==> config.mk <==
export PLATFORM = ihp-sg13g2
export DESIGN_NAME = rf_bypass_mp
export DESIGN_NICKNAME = d
export VERILOG_FILES = /design/src/rtl/rf_pkg.sv /design/src/rtl/rf_bypass_sel.sv /design/src/rtl/rf_bypass_mp.sv
export SDC_FILE = /design/constraint.sdc
export NUM_CORES = 1
export LEC_CHECK = 0
export BUFFER_PORTS_ARGS = -buffer_cell sg13g2_buf_2
export CAP_MARGIN = 20
export CELL_PAD_IN_SITES_DETAIL_PLACEMENT = 0
export CELL_PAD_IN_SITES_GLOBAL_PLACEMENT = 1
export CORE_MARGIN = 17
export CORE_UTILIZATION = 50
export CTS_BUF_LIST = sg13g2_buf_4 sg13g2_buf_8
export DETAILED_ROUTE_END_ITERATION = 8
export GPL_TIMING_DRIVEN = 0
export PLACE_DENSITY = 0.76
export SKIP_CTS_REPAIR_TIMING = 1
export SYNTH_ARGS = -nofsm -noshare
export SYNTH_HDL_FRONTEND = slang
export SYNTH_SLANG_ARGS = --single-unit
==> constraint.sdc <==
create_clock -name clk -period 1.9 [get_ports clk]
set_input_delay 0.285 -clock clk [delete_from_list [all_inputs] [get_ports clk]]
set_output_delay 0.285 -clock clk [all_outputs]
set_load 0.1 [all_outputs]
==> src/rtl/rf_pkg.sv <==
// Shared constants and helpers for the bypassed multi-port register file.
package rf_pkg;

  localparam int RF_WIDTH = 16;
  localparam int RF_DEPTH = 8;
  localparam int RF_AW    = 3;

  localparam int READ_LAT_COMB = 0;
  localparam int READ_LAT_REG  = 1;

  // Smallest index width that can address every register (at least 1 bit).
  function automatic int rf_calc_aw(input int depth);
    int aw;
    aw = 1;
    while ((1 << aw) < depth) aw++;
    return aw;
  endfunction

endpackage

==> src/rtl/rf_bypass_sel.sv <==
// Per-read-port bypass mux: forwards the winning same-cycle write, else the stored value.
module rf_bypass_sel
  import rf_pkg::*;
#(
  parameter int WIDTH   = RF_WIDTH,
  parameter int DEPTH   = RF_DEPTH,
  parameter int AW      = RF_AW,
  parameter int NWR     = 2,
  parameter int ZERO_R0 = 0
) (
  input  logic [AW-1:0]        rd_sel_i,
  input  logic [WIDTH-1:0]     stored_i,
  input  logic [NWR-1:0]       wr_en_i,
  input  logic [NWR*AW-1:0]    wr_sel_i,
  input  logic [NWR*WIDTH-1:0] wr_data_i,
  output logic [WIDTH-1:0]     rd_data_o
);

  localparam logic [AW:0] DEPTH_W = (AW+1)'(DEPTH);

  logic [AW-1:0] wsel;

  // Ascending scan: a later (higher-numbered) matching port overrides earlier ones.
  always_comb begin
    rd_data_o = stored_i;
    wsel      = '0;
    for (int w = 0; w < NWR; w++) begin
      wsel = wr_sel_i[w*AW +: AW];
      if (wr_en_i[w] && ({1'b0, wsel} < DEPTH_W) &&
          !((ZERO_R0 != 0) && (wsel == '0)) && (wsel == rd_sel_i))
        rd_data_o = wr_data_i[w*WIDTH +: WIDTH];
    end
    if (({1'b0, rd_sel_i} >= DEPTH_W) || ((ZERO_R0 != 0) && (rd_sel_i == '0)))
      rd_data_o = '0;
  end

endmodule

==> src/rtl/rf_bypass_mp.sv <==
// Parametrised multi-port register file with write-to-read bypass, optional
// registered read, hardwired-zero r0 and a one-cycle error pulse.
module rf_bypass_mp
  import rf_pkg::*;
#(
  parameter int WIDTH    = RF_WIDTH,
  parameter int DEPTH    = RF_DEPTH,
  parameter int AW       = RF_AW,
  parameter int NRD      = 2,
  parameter int NWR      = 2,
  parameter int READ_LAT = READ_LAT_COMB,
  parameter int ZERO_R0  = 0
) (
  input  logic                 clk,
  input  logic                 rst,
  input  logic [NRD*AW-1:0]    rd_sel,
  output logic [NRD*WIDTH-1:0] rd_data,
  input  logic [NWR-1:0]       wr_en,
  input  logic [NWR*AW-1:0]    wr_sel,
  input  logic [NWR*WIDTH-1:0] wr_data,
  output logic                 err
);

  localparam logic [AW:0] DEPTH_W = (AW+1)'(DEPTH);

  if (AW < rf_calc_aw(DEPTH)) begin : g_bad_aw
    $error("rf_bypass_mp: AW too small for DEPTH");
  end

  logic [WIDTH-1:0]     mem_q [DEPTH];
  logic [WIDTH-1:0]     mem_d [DEPTH];
  logic [NWR-1:0]       wr_ok;
  logic [NRD*WIDTH-1:0] byp;
  logic                 err_d, err_q;

  always_comb begin
    for (int w = 0; w < NWR; w++) begin
      wr_ok[w] = wr_en[w] && ({1'b0, wr_sel[w*AW +: AW]} < DEPTH_W) &&
                 !((ZERO_R0 != 0) && (wr_sel[w*AW +: AW] == '0));
    end
  end

  // Later ports are applied last, so the highest-numbered port wins a collision.
  always_comb begin
    mem_d = mem_q;
    for (int w = 0; w < NWR; w++) begin
      for (int r = 0; r < DEPTH; r++) begin
        if (wr_ok[w] && (wr_sel[w*AW +: AW] == AW'(r)))
          mem_d[r] = wr_data[w*WIDTH +: WIDTH];
      end
    end
  end

  always_ff @(posedge clk or negedge rst) begin
    if (!rst) mem_q <= '{default: '0};
    else      mem_q <= mem_d;
  end

  always_comb begin
    err_d = 1'b0;
    for (int a = 0; a < NWR; a++) begin
      if (wr_en[a] && ({1'b0, wr_sel[a*AW +: AW]} >= DEPTH_W)) err_d = 1'b1;
      for (int b = a + 1; b < NWR; b++) begin
        if (wr_en[a] && wr_en[b] && (wr_sel[a*AW +: AW] == wr_sel[b*AW +: AW]) &&
            ({1'b0, wr_sel[a*AW +: AW]} < DEPTH_W))
          err_d = 1'b1;
      end
    end
    for (int i = 0; i < NRD; i++) begin
      if ({1'b0, rd_sel[i*AW +: AW]} >= DEPTH_W) err_d = 1'b1;
    end
  end

  always_ff @(posedge clk or negedge rst) begin
    if (!rst) err_q <= 1'b0;
    else      err_q <= err_d;
  end

  assign err = err_q;

  for (genvar i = 0; i < NRD; i++) begin : g_rd
    logic [AW-1:0]    sel;
    logic [WIDTH-1:0] stored;

    assign sel    = rd_sel[i*AW +: AW];
    assign stored = ({1'b0, sel} < DEPTH_W) ? mem_q[sel] : '0;

    rf_bypass_sel #(
      .WIDTH   (WIDTH),
      .DEPTH   (DEPTH),
      .AW      (AW),
      .NWR     (NWR),
      .ZERO_R0 (ZERO_R0)
    ) u_sel (
      .rd_sel_i  (sel),
      .stored_i  (stored),
      .wr_en_i   (wr_en),
      .wr_sel_i  (wr_sel),
      .wr_data_i (wr_data),
      .rd_data_o (byp[i*WIDTH +: WIDTH])
    );
  end

  // Registering the bypassed value gives post-write contents one cycle later.
  if (READ_LAT == READ_LAT_REG) begin : g_lat1
    logic [NRD*WIDTH-1:0] rd_q;
    always_ff @(posedge clk or negedge rst) begin
      if (!rst) rd_q <= '0;
      else      rd_q <= byp;
    end
    assign rd_data = rd_q;
  end else begin : g_lat0
    assign rd_data = byp;
  end

endmodule

# Word level (Yosys, flattened, before mapping)
# Index checks and enable logic that the tools add are counted.
[word_totals]
reg_bits = 129
latch_bits = 0
ramBits = 0
mem_bits_ro = 0
in_bits = 48
out_inout_bits = 33
wordCells = 91
memories = 0
[op_classes]
add_sub_neg = 0
n_mul = 0
div = 0
magnitude_cmp = 2
eq_ne = 19
shifts = 0
muxes = 27
n_bitwise = 2
n_reduce_logical = 32
[op_table]
columns = ["operator", "n"]
rows = [
  ["$mux 16", 24],
  ["$bmux 16 s3", 2],
  ["$eq 3x3->1 const B", 8],
  ["$logic_and 1x1->1", 22],
  ["$reduce_bool 2->1", 8],
  ["$eq 3x3->1", 5],
  ["$eq 3x2->1 const B", 4],
  ["$ge 4x4->1 const B", 2],
  ["$not 3->4", 2],
  ["$eq 3x1->1 const B", 2],
  ["$logic_not 3->1", 2],
  ["$mux 1", 1],
]

# Longest topological paths before layout
# Gate-level depths: netlist of the first run.
[depth]
ltp_word = 6
ltp_mapped = 7
ltp_nobuf = 4

# Hierarchy
# From an unflattened synthesis of the first run, not the netlist that was laid out.
[unflattened]
hier_cells = 725
hier_area_um2 = 16870.3
[by_module_without_submodules]
columns = ["module", "instances", "cells_per_inst", "area_per_inst_um2", "seq_area_each_um2"]
rows = [
  ["rf_bypass_mp", 1, 637, 15313.5, 6319.6],
  ["rf_bypass_sel", 2, 44, 778.4, 0.0],
]

# Worst setup path before layout of the first run
# No wires, ideal clock.
[synth_timing]
path_type = "input-to-output"
from = "input port rd_sel[2]"
to = "output port rd_data[10]"
arrival_ns = 1.333
required_ns = 1.615
path_slack_ns = 0.282
stages = 6
path_buffers = 2
path_cell_list = "buf_8 > buf_4 > mux4_1 > mux2_1 > mux2_1 > mux2_1"
[synth_between]
elab_chain_len = 6
word_cells_on_any_way = 10
classes_between = "eq/ne (2); mux (5); bitwise (1); reduce/logical (2)"
[synth_rtl]
columns = ["element", "line_no", "rtl"]
rows = [
  ["from (decl)", "rf_bypass_mp.sv:16", "input logic [NRD*AW-1:0] rd_sel,"],
  ["$not 3->4 (implied by the code)", "rf_bypass_mp.sv:86", "assign stored = ({1'b0, sel} < DEPTH_W) ? mem_q[sel] : '0;"],
  ["$bmux 16 s3", "rf_bypass_mp.sv:86", ""],
  ["$mux 16 (implied by the code) (2 in a row)", "rf_bypass_mp.sv:86", ""],
  ["$mux 16", "rf_bypass_sel.sv:29", "if (wr_en_i[w] && ({1'b0, wsel} < DEPTH_W) &&"],
  ["$mux 16 (*)", "rf_bypass_sel.sv:29", ""],
  ["to (decl)", "rf_bypass_mp.sv:17", "output logic [NRD*WIDTH-1:0] rd_data,"],
]
# Mark *: on every way between the ends. The rest lies on a longest branch, timed or not. The select of a mux whose other input is x is not followed.

# Final worst setup path of the first run
[layout_timing]
from = "input port rd_sel[5]"
to = "output port rd_data[17]"
# Same word-level chain as after synthesis.

==> summary.md, run 1 <==
| Metric | Value |
|---|---|
| MaxCap Viol Count | 0 |
| Final period demand of the worst path | 1850 ps |
| WHS Path Cells | 3 |
| Synth Instances | 691 |
| Root Buffer | buf_8 |
| Tightest Pin Transition | 388 ps |
| Share of layout cells above drive strength 1 | 0.197 |
| Comb pwr share | 0.282 |
| CTS H-tree depth | 5 |
| Metal3 Wirelength | 19.4 mm |
| Initial Utilization | 0.509 |
| HP Class | input pin to register |
| Tot Pwr | 10.6 mW |
| Clk pwr share | 0.268 |
| Net Sw Frac | 0.260 |
| Avg WL per Cell | 48.4 µm |
| Area grow syn2layout | 14.0% |
| Fin nets | 919 |
| Chip width | 218 µm |
| Mean area per synthesized cell | 24.5 µm² |
| Most frequent cells in the layout | 352 x mux2_1, 129 x dfrbpq_1, 107 x buf_1, 73 x buf_8, 64 x mux4_1 |
| Crit-path max FO | 8 |
| Cell Area, Synth | 0.0169 mm² |
| Core footprint | 0.0333 mm² |
| Die ar. | 0.0475 mm² |
| Switch Pwr | 2.75 mW |
| Critical path startpoint category | input pin |
| Num CTS Buffers | 49 |
| R2R setup slack | 1330 ps |
| CTS Sinks | 129 |
| Routability cong. | 0.520 |
| Metal4 Wirelength | 1.44 mm |
| Max Root-Sink Buffers | 3 |
| Vias in the first global route | 7118 |
| Wl on Metal2 | 21.3 mm |
| Post-DRT Antenna Nets | 0 |
| Crit end category | output port |
| Pwr dens | 549 mW/mm² |
| Syn. warnings | 1 |
| Hold Path Origin | wr_en[1] |
| Ant. Diodes | 0 |
| Number of DRC markers in iteration 0 | 338 |
| Global-route wire length before repair | 60.8 mm |
| N_taps | 0 |
| Initial antenna violation count | 0 |
| CTS tree | built |
| Total wire length | 42.1 mm |
| Critical path type | input pin to output port |
| Row count | 48 |
| Failing checks | max-fanout violations |
| R2R depth | 2 |
| Hold endpoint | err |
| CP Data Required Time | 1620 ps |
| First-pass DRT Iterations | 4 |
| Clk Latency, worst-skew pair | 300 ps |
| Post-DP Area | 0.0179 mm² |
| Overflow after GRT | 0 |
| Largest net degree at the start of global routing | 17 |
| Seq/Total Area, Yosys | 0.373 |
| Leak pwr | 1040 nW |
| Synth unique cells | 21 |
| Int Power | 7.84 mW |
| # setup viols final | 0 |
| Highest Clock Rate | 0.540 GHz |
| Slew margin rel. | 0.845 |
| Hpwl dp | 31.7 mm |
| Final hold vios | 0 |
| Synthesized flop and latch total | 129 |
| Die height | 218 µm |
| Max-fanout violation count | 1 |
| Final instance area | 0.0193 mm² |
| Most common cell after layout, fill and taps aside | mux2_1 |
| Fin crit share | 0.975 |
| Synth Net Count | 739 |
| Sequential share of power | 0.450 |
| Endpoint of the worst register-to-register path | mem_q[41] |
| Clk slew on worst S/H paths | 30 ps |
| Via Count | 6563 |
| Max VDD drop | 5430 µV |
| IO Count | 81 |
| Final Core Density | 0.580 |
| DR vias/cell | 7.54 |
| Critical path arrival | 1570 ps |
| Worst Skew | 0 ps |
| FF-to-FF Start | mem_q[41] |
| Max Transition Viols Final | 0 |
| Run status | complete, but fails checks |
| DRC viols | 0 |
| Total track usage | 0.118 |
| PortBufs | 36 |
[stage by stage]
| stage | std cells | TNS, ps | hold slack [ps] | setup slack (ps) |
|---|---|---|---|---|
| 2_1_floorplan | 691 | 0 | 373 | 282 |
| 3_3_place_gp | 727 | -31090 | 415 | -310 |
| 3_5_place_dp | 818 | -7950 | 421 | -401 |
| 4_1_cts | 868 | -8210 | 150 | -420 |
| 5_1_grt | 870 | -13.8 | 160 | -9.13 |
| 6_report | 870 | 0 | 177 | 48.4 |
[worst max-delay path: stages]
cell    delay (ps)
buf_8           70
buf_8           80
buf_2          240
mux4_1         300
mux2_1         130
mux2_1         130
mux2_1         120
buf_2          200
[synth_stat cells]
master	instances	area (µm²)
nor2_1	7	50.8
mux4_1	64	2440
nor2b_1	1	9.07
nand2_1	3	21.8
inv_1	2	10.9
or2_1	1	9.07
buf_8	20	472
nand3_1	3	27.2
nand4_1	5	54.4
nor3_1	3	27.2
mux2_1	352	6390
nand2b_2	1	14.5
xnor2_1	13	189
and3_1	1	12.7
nand2b_1	5	45.4
buf_4	29	421
xor2_1	2	29.0
nand2_2	1	10.9
dfrbpq_1	129	6320
buf_1	35	254
buf_2	14	127
[how the worst max path moves through the flow]
stage	to	cells after the start	slack, ps	start
finish	rd_data[17]	8	50	rd_sel[5]
global route	rd_data[10]	8	-9	rd_sel[1]
CTS	rd_data[7]	10	-420	rd_sel[1]
detailed placement	rd_data[7]	10	-400	rd_sel[1]
global placement	mem_q[98]	1	-310	rst
floorplan	rd_data[10]	6	280	rd_sel[2]
[sequential cells by signal (all words and copies together), names as in the netlist]
signal and flops:
mem_q 128, err 1
[kinds of logic after synthesis]
family | synth area share
multiplexers | 0.521
AND/OR/NAND/NOR | 0.0167
buffers and inverters | 0.0759
flip-flops | 0.373
XOR/XNOR | 0.0129
[routing by layer]
layer | part of all wire | track usage
Metal3 | 0.46 | 0.193
Metal5 | 0.0012 | 0
Metal2 | 0.50 | 0.286
Metal4 | 0.034 | 0.00250
[final cells by class]
type | count | area, µm²
Inverter | 2 | 10.9
Multi-Input combinational cell | 462 | 9330
Fill cell | 1648 | 14000
Buffer | 98 | 1290
Timing Repair Buffer | 129 | 1200
Clock inverter | 1 | 5.44
Sequential cell | 129 | 6320
Clock buffer | 49 | 1160
[power by group through the flow]
stage / clock network [mW] / registers (mW) / logic, mW
global route: 2.97 / 4.81 / 3.15
detailed placement: 0 / 4.77 / 2.89
finish: 2.84 / 4.76 / 2.99
CTS: 2.83 / 4.75 / 2.92
global placement: 0 / 4.75 / 2.79
floorplan: 0 / 4.67 / 2.38
Power figures use the tool's default switching activity.
==> run 2: changes to the inputs <==
- CAP_MARGIN: 20 -> 15
- CORE_MARGIN: 17 -> default
==> summary.md, run 2 (synthesized netlist as in run 1, its figures left out) <==
| Metric | Value |
|---|---|
| Final instance area | 0.0193 mm² |
| Run status | complete, but fails checks |
| Largest register by flop count | mem_q |
| IO Count | 81 |
| Fin nets | 919 |
| Overflow after GRT | 0 |
| Crit end category | output port |
| Avg WL per Cell | 48.2 µm |
| Final period demand of the worst path | 1860 ps |
| Post-DRT Antenna Nets | 0 |
| Largest net degree at the start of global routing | 17 |
| Crit. Startpoint | rd_sel[5] |
| Clk slew on worst S/H paths | 30 ps |
| Row count | 48 |
| Pwr dens | 549 mW/mm² |
| Area grow syn2layout | 14.0% |
| Final hold vios | 0 |
| Vias in the first global route | 7138 |
| Crit-path max FO | 8 |
| Max VDD drop | 7290 µV |
| Core footprint | 0.0333 mm² |
| Post-DP Area | 0.0179 mm² |
| DR vias/cell | 7.41 |
| CTS Sinks | 129 |
| Hpwl dp | 32.0 mm |
| Total wire length | 42.0 mm |
| PortBufs | 36 |
| Setup_tns | 0 ps |
| Metal4 Wirelength | 975 µm |
| Initial antenna violation count | 0 |
| Num CTS Buffers | 49 |
| Filler Cell Count | 1667 |
| Share of layout cells above drive strength 1 | 0.195 |
| Die height | 219 µm |
| WHS Path Cells | 3 |
| R2R setup slack | 1330 ps |
| Failing checks | max-fanout violations |
| Leak pwr | 1030 nW |
| Fin crit share | 0.980 |
| Tightest Pin Transition | 423 ps |
| Tot Pwr | 10.6 mW |
| CTS tree | built |
| Critical path type | input pin to output port |
| Hold Slack | 167 ps |
| Clk Latency, worst-skew pair | 300 ps |
| Via Count | 6445 |
| Critical path startpoint category | input pin |
| CP Data Required Time | 1620 ps |
| Max Transition Viols Final | 0 |
| FF-to-FF Start | mem_q[74] |
| Most frequent cells in the layout | 352 x mux2_1, 129 x dfrbpq_1, 108 x buf_1, 72 x buf_8, 64 x mux4_1 |
| Chip width | 219 µm |
| Global-route wire length before repair | 61.1 mm |
| Number of DRC markers in iteration 0 | 312 |
| MaxCap Viol Count | 0 |
| Ant. Diodes | 0 |
| Max Root-Sink Buffers | 3 |
| Most common cell after layout, fill and taps aside | mux2_1 |
| Highest Clock Rate | 0.537 GHz |
| Total track usage | 0.117 |
| DRC viols | 0 |
| First-pass DRT Iterations | 4 |
| Hold Path Origin | wr_en[1] |
| Unrepaired setup endpoints after global routing | true |
| Wl on Metal2 | 21.3 mm |
| Max-fanout violation count | 1 |
| Routability cong. | 0.520 |
| N_taps | 0 |
| HP Class | input pin to register |
| Slew margin rel. | 0.831 |
| CTS H-tree depth | 5 |
| Metal3 Wirelength | 19.7 mm |
| Critical path arrival | 1580 ps |
| Number of flip-flops in the largest register | 128 |
| Root Buffer | buf_8 |
| R2R depth | 2 |
| Initial Utilization | 0.509 |
| Worst Skew | 0 ps |
| Die ar. | 0.0480 mm² |
| # setup viols final | 0 |
run 2: worst max-delay path: stages:
cell and delay, ps:
buf_8 70, buf_8 80, buf_2 240, mux4_1 290
mux2_1 140, mux2_1 140, mux2_1 120, buf_2 190
run 2: per-layer routing:
metal	track usage	part of all wire	vias up
Metal3	0.198	0.47	112
Metal5	0	0.00045	-
Metal4	0.00183	0.023	2
Metal2	0.278	0.51	3210
Metal1	-	-	3121
run 2: cell type report:
type | instances | area [µm²] | share of cell area
clock buffer | 49 | 1160 | 0.0599
sequential | 129 | 6320 | 0.327
buffer | 98 | 1280 | 0.0665
inverter | 2 | 10.9 | 0.000564
timing repair buffer | 129 | 1210 | 0.0625
multi-input combinational | 462 | 9330 | 0.483
clock inverter | 1 | 5.44 | 0.000282
run 2: power breakdown:
group          switching [mW]  total [mW]  internal [mW]
Combinational            1.49        2.99           1.50
Clock                   0.963        2.85           1.88
Sequential              0.316        4.77           4.45
run 2: path summary, 6_finish.rpt:
path / end
hold / removal: err
hold reg to reg: mem_q[115]
setup / recovery: rd_data[17]
min in group asynchronous: mem_q[8]
setup reg to reg: mem_q[74]
max in group asynchronous: mem_q[45]
run 2: metrics by stage:
step	util	setup WS (ps)	std cells
2_1_floorplan	-	282	691
3_3_place_gp	0.519	-283	727
3_5_place_dp	0.539	-355	820
4_1_cts	0.574	-388	870
5_1_grt	0.580	0.774	870
6_report	0.580	38.8	870
